**src/rtl/input_port_pkg.sv**
```systemverilog
// -----------------------------------------------------------------------------
// input_port_pkg
// Purpose : Shared constants and types for the input port buffer.
// Contents: default word width and depth, pointer/count widths derived from the
//           default depth, and the datapath word type.
// -----------------------------------------------------------------------------
package input_port_pkg;

    localparam int unsigned DATA_W_DEFAULT = 16;
    localparam int unsigned DEPTH_DEFAULT  = 4;
    localparam int unsigned PTR_W          = $clog2(DEPTH_DEFAULT);
    localparam int unsigned CNT_W          = PTR_W + 1;

    typedef logic [DATA_W_DEFAULT-1:0] word_t;

endpackage : input_port_pkg

```
**src/rtl/sync_fifo_core.sv**
```systemverilog
// -----------------------------------------------------------------------------
// sync_fifo_core
// Purpose : Synchronous FIFO storage with pointers and an occupancy counter.
//           Full/empty are decided from the counter, never from the pointers.
// Ports   : clock    - system clock, rising edge
//           reset    - synchronous active-high reset of the control state
//           i_push   - write i_wdata (ignored when full)
//           i_pop    - advance the head (ignored when empty)
//           i_wdata  - word to store
//           o_head   - oldest stored word
//           o_full   - count == DEPTH
//           o_empty  - count == 0
//           o_count  - occupancy, 0..DEPTH
// -----------------------------------------------------------------------------
module sync_fifo_core
    import input_port_pkg::*;
#(
    parameter int unsigned DATA_W = DATA_W_DEFAULT,
    parameter int unsigned DEPTH  = DEPTH_DEFAULT
) (
    input  logic                       clock,
    input  logic                       reset,
    input  logic                       i_push,
    input  logic                       i_pop,
    input  logic [DATA_W-1:0]          i_wdata,
    output logic [DATA_W-1:0]          o_head,
    output logic                       o_full,
    output logic                       o_empty,
    output logic [$clog2(DEPTH):0]     o_count
);

    localparam int unsigned PW = $clog2(DEPTH);
    localparam int unsigned CW = PW + 1;

    logic [DATA_W-1:0] r_mem [DEPTH];
    logic [PW-1:0]     r_wptr;
    logic [PW-1:0]     r_rptr;
    logic [CW-1:0]     r_count;

    logic w_do_push;
    logic w_do_pop;

    assign o_full    = (r_count == CW'(DEPTH));
    assign o_empty   = (r_count == '0);
    assign w_do_push = i_push & ~o_full;
    assign w_do_pop  = i_pop & ~o_empty;
    assign o_head    = r_mem[r_rptr];
    assign o_count   = r_count;

    // Storage is deliberately not reset.
    always_ff @(posedge clock) begin
        if (w_do_push && !reset) begin
            r_mem[r_wptr] <= i_wdata;
        end
    end

    always_ff @(posedge clock) begin
        if (reset) begin
            r_wptr  <= '0;
            r_rptr  <= '0;
            r_count <= '0;
        end else begin
            if (w_do_push) begin
                r_wptr <= r_wptr + PW'(1);
            end
            if (w_do_pop) begin
                r_rptr <= r_rptr + PW'(1);
            end
            case ({w_do_push, w_do_pop})
                2'b10:   r_count <= r_count + CW'(1);
                2'b01:   r_count <= r_count - CW'(1);
                default: r_count <= r_count;
            endcase
        end
    end

endmodule : sync_fifo_core

```
**src/rtl/input_port_buffer.sv**
```systemverilog
// -----------------------------------------------------------------------------
// input_port_buffer
// Purpose : Buffers words from an external device (valid/ready) and hands one
//           word to the datapath per control-unit read request.
// Config  : INPUT_PORT_STROBE_EDGE_EN - when defined, a read request is the
//           rising edge of input_read; otherwise input_read is level-sensitive.
// Ports   : clock      - system clock, rising edge
//           reset      - synchronous active-high reset
//           ext_data   - word offered by the external device
//           ext_valid  - ext_data valid this cycle
//           ext_ready  - buffer can accept a word (from count only)
//           input_read - control-unit read strobe
//           data_out   - last word delivered (registered, 0 after empty read)
//           data_avail - FIFO not empty
//           count      - occupancy, 0..DEPTH
//           underflow  - sticky: a read was attempted while empty
// -----------------------------------------------------------------------------
module input_port_buffer
    import input_port_pkg::*;
#(
    parameter int unsigned DATA_W = DATA_W_DEFAULT,
    parameter int unsigned DEPTH  = DEPTH_DEFAULT
) (
    input  logic                   clock,
    input  logic                   reset,
    input  logic [DATA_W-1:0]      ext_data,
    input  logic                   ext_valid,
    output logic                   ext_ready,
    input  logic                   input_read,
    output logic [DATA_W-1:0]      data_out,
    output logic                   data_avail,
    output logic [$clog2(DEPTH):0] count,
    output logic                   underflow
);

    logic [DATA_W-1:0]      w_head;
    logic                   w_full;
    logic                   w_empty;
    logic                   w_req;
    logic                   w_push;
    logic [$clog2(DEPTH):0] w_count;

    logic [DATA_W-1:0]      r_data_out;
    logic                   r_underflow;

`ifdef INPUT_PORT_STROBE_EDGE_EN
    logic r_read_q;

    // Resetting to 0 makes a strobe held across reset release count as an edge.
    always_ff @(posedge clock) begin
        if (reset) begin
            r_read_q <= 1'b0;
        end else begin
            r_read_q <= input_read;
        end
    end

    assign w_req = input_read & ~r_read_q;
`else
    assign w_req = input_read;
`endif

    assign w_push = ext_valid & ~w_full;

    sync_fifo_core #(
        .DATA_W (DATA_W),
        .DEPTH  (DEPTH)
    ) u_fifo (
        .clock   (clock),
        .reset   (reset),
        .i_push  (w_push),
        .i_pop   (w_req),
        .i_wdata (ext_data),
        .o_head  (w_head),
        .o_full  (w_full),
        .o_empty (w_empty),
        .o_count (w_count)
    );

    // No bypass: a read on an empty FIFO yields 0 even if a push lands this edge.
    always_ff @(posedge clock) begin
        if (reset) begin
            r_data_out  <= '0;
            r_underflow <= 1'b0;
        end else if (w_req) begin
            if (w_empty) begin
                r_data_out  <= '0;
                r_underflow <= 1'b1;
            end else begin
                r_data_out <= w_head;
            end
        end
    end

    assign ext_ready  = ~w_full;
    assign data_avail = ~w_empty;
    assign count      = w_count;
    assign data_out   = r_data_out;
    assign underflow  = r_underflow;

endmodule : input_port_buffer

```
**config.mk**
```make
export PLATFORM = ihp-sg13g2
export DESIGN_NAME = input_port_buffer
export DESIGN_NICKNAME = d
export VERILOG_FILES = /design/src/rtl/input_port_pkg.sv /design/src/rtl/sync_fifo_core.sv /design/src/rtl/input_port_buffer.sv
export SDC_FILE = /design/constraint.sdc
export NUM_CORES = 1
export LEC_CHECK = 0
export ABC_AREA = 1
export BUFFER_PORTS_ARGS = -buffer_cell sg13g2_buf_2
export CORE_MARGIN = 20
export CORE_UTILIZATION = 58
export CTS_CLUSTER_SIZE = 5
export DETAILED_ROUTE_END_ITERATION = 6
export GPL_TIMING_DRIVEN = 1
export PLACE_DENSITY = 0.87
export SETUP_SLACK_MARGIN = 0.3
export SYNTH_ARGS = -nofsm -noshare
export SYNTH_HDL_FRONTEND = slang
export SYNTH_HIERARCHICAL = 1
export SYNTH_SLANG_ARGS = --single-unit
```
**constraint.sdc**
```tcl
create_clock -name clock -period 1.2 [get_ports clock]
set_input_delay 0.12 -clock clock [delete_from_list [all_inputs] [get_ports clock]]
set_output_delay 0.12 -clock clock [all_outputs]
set_load 0.1 [all_outputs]
```
==> flow_summary.ini, run 1 <==
[run_status]
outcome = finished with violations
failed_checks = max-fanout violations, negative setup slack

[routing]
ant_nets = 0
post_drt_wl_per_cell_um = 32.4
viasPerCell = 6.53
drtIter0Drc = 560
drcViolationCount = 0
drt-total-wl_um = 21600
first_pass_iters = 5
via_count = 4355

[logic_synthesis]
synth_top_flop_cell = dfrbpq_1
syn_area_sq_mm = 0.00765
ys_seq_area_frac = 0.577
ys_types = 25
ys_seq_elements = 90
synthCells = 454
syn_area_per_cell_sq_um = 16.8
yosys_warnings = 4

[worst_setup_path]
cp.required_ns = 1.40
crit_top_cell = nand2_2
critPathArrivalTime_ns = 1.43
slowest_stage = dfrbpq_2
crit_fanout = 4
critPathLaunchType = register
max_stage_delay_ns = 0.19
cpLargestDelayFamily = simple AND/OR/NAND/NOR gates
critPathBufInv = 4
path_cells = nor2_2 > buf_1 > buf_1 > nand2_2 > buf_2 > nand2_2 > inv_2 > nand2_2 > nand2_2 > xnor2_1 > nor2_1
critPathKind = reg -> reg
endpoint_kind = register

[clocking]
clkLatencyLatePin_ns = 0.35
cts.clk_slew.worst_paths_ns = 0.04
tritoncts = done
cts.path.max_buffers = 2
h-tree-depth = 4
cts_buffers = 17
cts_root_buf = buf_4
cts.sinks = 90

[grt]
antenna_found_initial = 0
grt_max_degree = 17
grt_util_metal3 = 0.139
grt.busiest_layer = Metal2
grt_pass1_vias = 4042
use_metal2 = 0.273
grt_pass1_wl_um = 27100
gr-total-overflow = 0
grt_use_total = 0.102
use_metal4 = 0.0129

[sta]
max_freq_ghz = 0.812
slew_headroom = 0.898
tightest_slew_ns = 0.256
setup_tns_ns = -0.128
hold_viol = 0
finalSetupViolCount = 8
skew_ns = 0.00614
hold_slack_ns = 0.0248
fin_ws_ns = -0.0319
period_minus_slack_ns = 1.23
grt_setup_unrepaired = yes
drv_fanout = 1
final_max_slew_viol_count = 0
fin_crit_sh = 1.03

[final_layout]
diodes = 0
design_area_sq_mm = 0.0106
mostFrequentLayoutCells = nand2_1, tiehi, dfrbpq_1
final_common_cell = nand2_1
area_growth_pct = 38.4
drive_above_1_share = 0.258
layoutNonFillerInstCount = 667
layout.nets = 674

[die]
core_area_sq_mm = 0.0125
die-area_sq_mm = 0.0240
taps = 0
die_w_um = 155
initial_core_util = 0.611
rows = 29
ioPinCount = 42
dieHeight_um = 155

[power_and_ir_drop]
ir_drop_v = 0.0113
power.density_mw_per_mm2 = 1100
leakagePower_nw = 231

[job]
maxCapViolCount = 0

[placed_design]
dp.cells = 597
place_area_sq_mm = 0.00859
io_buffers = 41
hpwlAfterDp_um = 10300
place.gp.congestion = 0.483

[worst_hold_path]
min_path_type = in -> reg
==> synth_stat cells (2+ instances only) <==
cell type,instances,area (sq um)
nor2b_1,3,27.2
nor2_1,5,36.3
nand2_2,14,152
buf_2,4,36.3
inv_1,30,163
nor3_1,3,27.2
o21ai_1,66,599
nand2_1,113,820
tiehi,2,14.5
buf_4,13,189
dfrbpq_1,90,4410
nor2_2,2,21.8
buf_1,9,65.3
a22oi_1,16,174
buf_16,3,136
nand3_1,21,191
a21oi_1,52,472
==> through the flow <==
step                      setup WS, ns  power, mW  utilization
after floorplan                -0.0196       7.51            -
after global placement          0.0596       7.90        0.686
after detailed placement       0.00944       8.02        0.686
after CTS                        0.116       10.5        0.803
after global routing            -0.130       12.0        0.845
final                          -0.0319       11.6        0.845
==> where the power goes <==
group,total [mW],internal (mW),switching [mW]
Clock,1.97,1.11,0.863
Sequential,5.91,5.42,0.484
Combinational,3.76,1.63,2.13
==> layer usage <==
| layer | up-vias | wire, um |
|---|---|---|
| Metal2 | 2073 | 10700 |
| Metal5 | - | 14 |
| Metal3 | 371 | 8170 |
| Metal4 | 4 | 2690 |
| Metal1 | 1907 | - |
==> worst paths after layout <==
check	start	end	slack, ns	cells past startpoint
max	u_fifo/o_count[0]$_SDFFE_PP0P_	u_fifo/o_count[0]$_SDFFE_PP0P_	-0.03	11
min	ext_data[13]	u_fifo/r_mem[1][13]$_DFFE_PP_	0.02	3
max reg2reg	u_fifo/o_count[0]$_SDFFE_PP0P_	u_fifo/o_count[0]$_SDFFE_PP0P_	-0.03	11
min reg2reg	u_fifo/r_mem[2][13]$_DFFE_PP_	u_fifo/r_mem[2][13]$_DFFE_PP_	0.29	2
==> timing repair <==
| action | 4_1_cts | 5_1_grt |
|---|---|---|
| setup buffers | 25 | 11 |
| pin swaps | 22 | 15 |
| gates resized for setup | 110 | 59 |
| endpoints found under the setup margin | 92 | 110 |
| gates cloned | 0 | 0 |
| hold buffers | 2 | 0 |
| endpoints found under the hold margin | 3 | 0 |
==> flip-flops by register name, indices dropped and copies added (netlist names), named ones only <==
signal          cells
u_fifo/r_mem       64
underflow           1
u_fifo/o_count      3
u_fifo/r_wptr       2
data_out           16
u_fifo/r_rptr       2
==> tightest hold or removal path, stage by stage <==
cell and delay [ns]:
buf_2 0.06, inv_1 0.08, o21ai_1 0.08
==> kinds of logic after synthesis <==
kind of cell	count (synthesis)	synth area share
and+or+nand+nor	165	0.173
AOI/OAI and AO/OA	134	0.163
buffers and inverters	62	0.0840
DFF	90	0.577
other	2	0.00190
xor gates and xnor gates	1	0.00190
==> area by class of cell <==
type                            count  area, sq um
Tie cell                           90          653
Clock buffer                       26          457
Multi-Input combinational cell    300         2710
Sequential cell                    90         4420
Fill cell                         367         1940
Timing Repair Buffer              123         2090
Clock inverter                      6         32.7
Inverter                           32          225
Power figures use the tool's default switching activity.
==> run 2, diff against run 1 <==
CORE_UTILIZATION = 60   (was 58)
PLACE_DENSITY = 0.9   (was 0.87)
clock period = 1.6 ns   (was 1.2 ns; I/O delays follow)
==> run 2 against run 1 <==
The run ends with max-fanout violations unresolved. Sequential cell count is the same. Combinational power down 55%. Utilization fell by 10 points. Sequential power shrank 26%. Non-clock buffer count shrank 18. Critical path depth decreased by 6. Largest power group unchanged.
==> flow_summary.ini, run 2 (synthesized netlist as in run 1, its figures left out) <==
[power_and_ir_drop]
switching_power_mw = 2.00
power.density_mw_per_mm2 = 802
swShare = 0.272
total_power_mw = 7.36
clkPwrFrac = 0.179
ir_drop_v = 0.00715
p_seq_frac = 0.591
p_comb_frac = 0.231
leakagePower_nw = 255
p_int_mw = 5.36

[sta]
skew_ns = 0.00689
finalSetupViolCount = 0
slew_headroom = 0.906
hold_viol = 0
final_max_slew_viol_count = 0
hold_slack_ns = 0.0522
period_minus_slack_ns = 1.23
fin_ws_ns = 0.372
drv_fanout = 1
tightest_slew_ns = 0.235
fin_crit_sh = 0.768
grt_setup_unrepaired = yes
setup_tns_ns = 0
max_freq_ghz = 0.814

[final_layout]
regMostFlops = u_fifo/r_mem
fin_util = 0.745
largest_register_ffs = 64
layoutNonFillerInstCount = 640
drive_above_1_share = 0.152
final_common_cell = nand2_1
fillCellCount = 514
diodes = 0
mostFrequentLayoutCells = nand2_1, tiehi, dfrbpq_1
area_growth_pct = 19.9
layout.nets = 656
design_area_sq_mm = 0.00917

[worst_hold_path]
min_path_type = in -> reg
hold_depth = 3

[routing]
first_pass_iters = 4
post_drt_wl_per_cell_um = 20.8
viasPerCell = 5.53
ant_nets = 0
drcViolationCount = 0
drt-total-wl_um = 13300
via_count = 3541
drtIter0Drc = 181

[grt]
gr-total-overflow = 0
antenna_found_initial = 0
grt_max_degree = 17
grt_pass1_vias = 3458
grt_use_total = 0.0792
grt_pass1_wl_um = 21200

[die]
core_area_sq_mm = 0.0123
taps = 0
die-area_sq_mm = 0.0234
dieHeight_um = 153
rows = 29
initial_core_util = 0.621
die_w_um = 153
ioPinCount = 42

[worst_setup_path]
critPathArrivalTime_ns = 1.07
r2r-end = u_fifo/r_mem[0][0]$_DFFE_PP_
endpoint = data_avail
critical_path.startpoint = u_fifo/o_count[1]$_SDFFE_PP0P_
critPathKind = reg -> out
rrSetupSlack_ns = 0.38
critPathLaunchType = register
endpoint_kind = output pin
reg2reg_depth = 10
crit_fanout = 5
cp.required_ns = 1.44
r2r-start = u_fifo/o_count[1]$_SDFFE_PP0P_

[run_status]
outcome = finished with violations
failed_checks = max-fanout violations

[clocking]
cts.clk_slew.worst_paths_ns = 0.03
cts.path.max_buffers = 2
cts_root_buf = buf_4
cts_buffers = 17
h-tree-depth = 4
clkLatencyLatePin_ns = 0.34
tritoncts = done
cts.sinks = 90

[placed_design]
hpwlAfterDp_um = 10300
io_buffers = 41
place_area_sq_mm = 0.00854
place.gp.congestion = 0.486
dp.cells = 596
dp_slack_ns = 0.164

[job]
maxCapViolCount = 0
## run 2: cell types whose count changed in the layout (fill, tap and decap cells not counted), sizes merged
| cell | previous run | this run |
|---|---|---|
| dlygate4sd3 | 2 | 1 |
| buf | 147 | 121 |
## run 2: what timing repair did
item,in CTS,in global routing
setup endpoints to repair,53,61
pin swaps,4,6
setup buffers,8,12
hold buffers,1,0
hold endpoints to repair,2,0
gates resized for setup,2,12
cloned,0,0
## run 2: worst min-delay path by stage
stage / startpoint / end / slack [ns]
after CTS: ext_data[13] / u_fifo/r_mem[0][13]$_DFFE_PP_ / 0.03
after floorplan: reset / u_fifo/o_count[1]$_SDFFE_PP0P_ / 0.21
after global routing: ext_data[15] / u_fifo/r_mem[0][15]$_DFFE_PP_ / 0.02
after global placement: underflow$_SDFFE_PP0P_ / underflow$_SDFFE_PP0P_ / 0.27
final: ext_data[13] / u_fifo/r_mem[0][13]$_DFFE_PP_ / 0.05
after detailed placement: u_fifo/r_mem[2][0]$_DFFE_PP_ / u_fifo/r_mem[2][0]$_DFFE_PP_ / 0.28
## run 2: layout make-up
cell class | count | area, sq um | area share
Sequential cell | 90 | 4410 | 0.481
Clock buffer | 17 | 392 | 0.0427
Tie cell | 90 | 653 | 0.0712
Inverter | 32 | 194 | 0.0212
Timing Repair Buffer | 105 | 900 | 0.0981
Multi-Input combinational cell | 300 | 2580 | 0.282
Clock inverter | 6 | 32.7 | 0.00356
## run 2: power groups by stage
stage	Sequential, mW	Combinational, mW	Clock (mW)
after detailed placement	4.38	1.62	0
after global routing	4.40	1.87	1.42
final	4.35	1.70	1.32
after floorplan	4.61	0.965	0
after global placement	4.35	1.54	0
after CTS	4.35	1.63	1.34
## run 2: metal layers
metal	GRT usage	routed length, um
Metal2	0.207	7080
Metal3	0.119	5670
Metal5	0	4
Metal4	0.000975	575
## run 2: critical path, stage by stage (launching register included)
cell	delay, ns
dfrbpq_2	0.20
nor2_2	0.09
nand2_1	0.10
inv_1	0.09
inv_4	0.04
buf_2	0.19
==> run 3, diff against run 2 <==
ABC_AREA = 0   (was 1)
CORE_UTILIZATION = 58   (was 60)
PLACE_DENSITY = 0.87   (was 0.9)
clock period = 1.15 ns   (was 1.6 ns; I/O delays follow)
==> run 3 against run 2 <==
The flow finishes with violations (max-fanout violations, negative setup slack). Die area is 1.7% higher. Via count is 20% lower. Clock-buffer cell count is 9 higher. Non-clock buffer count is 9 higher. Synthesized cell count is 36% lower. Power is 17% higher. Sequential share of layout area is 5.2 points lower. First-iteration DRC count is 7.7% lower. Worst hold slack better by 0.0010 ns. Clock power is 49% higher. Cell area is 12% higher. Area after synthesis is 1.1% lower. Critical path type is now reg -> reg.
==> flow_summary.ini, run 3 <==
[routing]
drt-total-wl_um = 13900
wl_metal4_um = 327
post_drt_wl_per_cell_um = 27.6
wl_metal2_um = 8080
viasPerCell = 5.64
ant_nets = 0
drcViolationCount = 0
first_pass_iters = 4
wl_metal3_um = 5490
via_count = 2841
drtIter0Drc = 167

[worst_setup_path]
critPathBufInv = 2
path_cells = nor2b_2 > and2_2 > nor2b_2 > inv_2 > a21oi_2 > and4_2 > buf_8 > mux2_1
critPathArrivalTime_ns = 1.43
crit_fanout = 8
critPathKind = reg -> reg
crit_top_cell = nor2b_2
cp.required_ns = 1.37
slowest_stage = and4_2
critPathLaunchType = register
max_stage_delay_ns = 0.23
cpLargestDelayFamily = simple AND/OR/NAND/NOR gates
endpoint_kind = register

[logic_synthesis]
ys_top_cells_by_count = dfrbpq_1, mux2_1, a21oi_1
yosysMostFrequentCell = dfrbpq_1
syn_area_sq_mm = 0.00756
ys_seq_elements = 90
synth_top_flop_cell = dfrbpq_1
syn_area_per_cell_sq_um = 26.1
synth_top_area_cell = dfrbpq_1
yosys_warnings = 4
synthTopCellsByArea = dfrbpq_1, mux2_1, mux4_1
ys_seq_area_frac = 0.583
synthCells = 290
ys_types = 30
synth_top_area_frac = 0.583

[sta]
setup_tns_ns = -2.01
finalSetupViolCount = 68
hold_slack_ns = 0.0533
hold_viol = 0
grt_setup_unrepaired = yes
max_freq_ghz = 0.822
final_max_slew_viol_count = 0
fin_ws_ns = -0.0660
fin_crit_sh = 1.06
tightest_slew_ns = 0.193
skew_ns = 0.00614
period_minus_slack_ns = 1.22
slew_headroom = 0.923
drv_fanout = 1

[power_and_ir_drop]
ir_drop_v = 0.00719
swShare = 0.182
power.density_mw_per_mm2 = 835
p_int_mw = 7.02
p_comb_frac = 0.143
p_seq_frac = 0.627
clkPwrFrac = 0.229
leakagePower_nw = 245
switching_power_mw = 1.56

[placed_design]
place.gp.congestion = 0.524
io_buffers = 41
dp.cells = 440
hpwlAfterDp_um = 9120

[final_layout]
fillCellCount = 380
largest_register_ffs = 64
final_common_cell = tiehi
layout.nets = 511
regMostFlops = u_fifo/r_mem
drive_above_1_share = 0.224
mostFrequentLayoutCells = tiehi, dfrbpq_1, mux2_1
layoutNonFillerInstCount = 504
diodes = 0
area_growth_pct = 35.9

[die]
ioPinCount = 42
die-area_sq_mm = 0.0238
initial_core_util = 0.606
taps = 0
core_area_sq_mm = 0.0125
rows = 29
die_w_um = 154
dieHeight_um = 154

[grt]
grt_use_total = 0.0781
grt_pass1_wl_um = 20700
grt_max_degree = 17
gr-total-overflow = 0
antenna_found_initial = 0
grt_pass1_vias = 3036

[worst_hold_path]
min_path_type = in -> reg

[clocking]
clkLatencyLatePin_ns = 0.34
tritoncts = done
cts.sinks = 90
cts.path.max_buffers = 2
cts.clk_slew.worst_paths_ns = 0.04
cts_buffers = 17
cts_root_buf = buf_4
h-tree-depth = 4

[job]
maxCapViolCount = 0

[run_status]
outcome = finished with violations
failed_checks = max-fanout violations, negative setup slack
-- run 3: path summary, 6_finish.rpt --
| kind | start | endpoint | slack [ns] | depth (start not counted) |
|---|---|---|---|---|
| worst min-delay path | reset | u_fifo/r_wptr[1]$_SDFFE_PP0P_ | 0.05 | 4 |
| worst max register to register | u_fifo/o_count[2]$_SDFFE_PP0P_ | u_fifo/r_mem[3][11]$_DFFE_PP_ | -0.07 | 8 |
| worst min register to register | underflow$_SDFFE_PP0P_ | underflow$_SDFFE_PP0P_ | 0.29 | 2 |
| worst max-delay path | u_fifo/o_count[2]$_SDFFE_PP0P_ | u_fifo/r_mem[3][11]$_DFFE_PP_ | -0.07 | 8 |
-- run 3: final cells by class --
type | instances | area (sq um) | share of cell area
Clock inverter | 6 | 32.7 | 0.00318
Multi-Input combinational cell | 172 | 2760 | 0.268
Timing Repair Buffer | 114 | 1920 | 0.186
Tie cell | 90 | 653 | 0.0636
Clock buffer | 26 | 457 | 0.0445
Inverter | 6 | 43.5 | 0.00424
Sequential cell | 90 | 4410 | 0.430
-- run 3: metrics by stage --
| step | cell area, sq um | worst slack [ns] | utilization | total power [mW] |
|---|---|---|---|---|
| CTS | 9960 | -0.00913 | 0.799 | 8.49 |
| detailed placement | 8630 | -0.0478 | 0.692 | 6.40 |
| global placement | 8630 | 0.0201 | 0.692 | 6.33 |
| finish | 10300 | -0.0660 | 0.824 | 8.57 |
| global route | 10300 | -0.106 | 0.824 | 8.83 |
| floorplan | 8280 | -0.247 | - | 6.14 |
-- run 3: power by group through the flow --
stage / Sequential, mW / Combinational [mW] / Clock (mW)
after floorplan: 5.41 / 0.732 / 0
after global placement: 5.36 / 0.967 / 0
after detailed placement: 5.40 / 1.00 / 0
after CTS: 5.35 / 1.16 / 1.98
after global routing: 5.42 / 1.30 / 2.11
final: 5.38 / 1.23 / 1.97
-- run 3: logic make-up (layout without fill, tap and decap cells) --
family | count (synthesis) | after routing | share of synthesized area
mux | 81 | 81 | 0.238
flops | 90 | 90 | 0.583
buf+inv | 26 | 152 | 0.0540
compound gates | 24 | 24 | 0.0310
simple gates | 64 | 64 | 0.0859
xor+xnor | 3 | 3 | 0.00576
other cells | 2 | 90 | 0.00192
-- run 3: layer usage --
layer	part of all wire	global-route usage	up-vias
Metal1	-	-	1461
Metal3	0.40	0.117	57
Metal5	0	0	-
Metal4	0.024	0.00155	0
Metal2	0.58	0.205	1323
-- run 3: repair_timing --
action	CTS	global route
setup buffers	6	9
resized for setup	68	30
hold buffers	16	1
pin swaps	5	4
setup endpoints to repair	112	109
endpoints found under the hold margin	50	1
-- run 3: worst reg2reg max path: stages (launching register included) --
cell and delay [ns]:
dfrbpq_2 0.19, nor2b_2 0.08, and2_2 0.10, nor2b_2 0.08, inv_2 0.04, a21oi_2 0.10
and4_2 0.23, buf_8 0.12, mux2_1 0.17
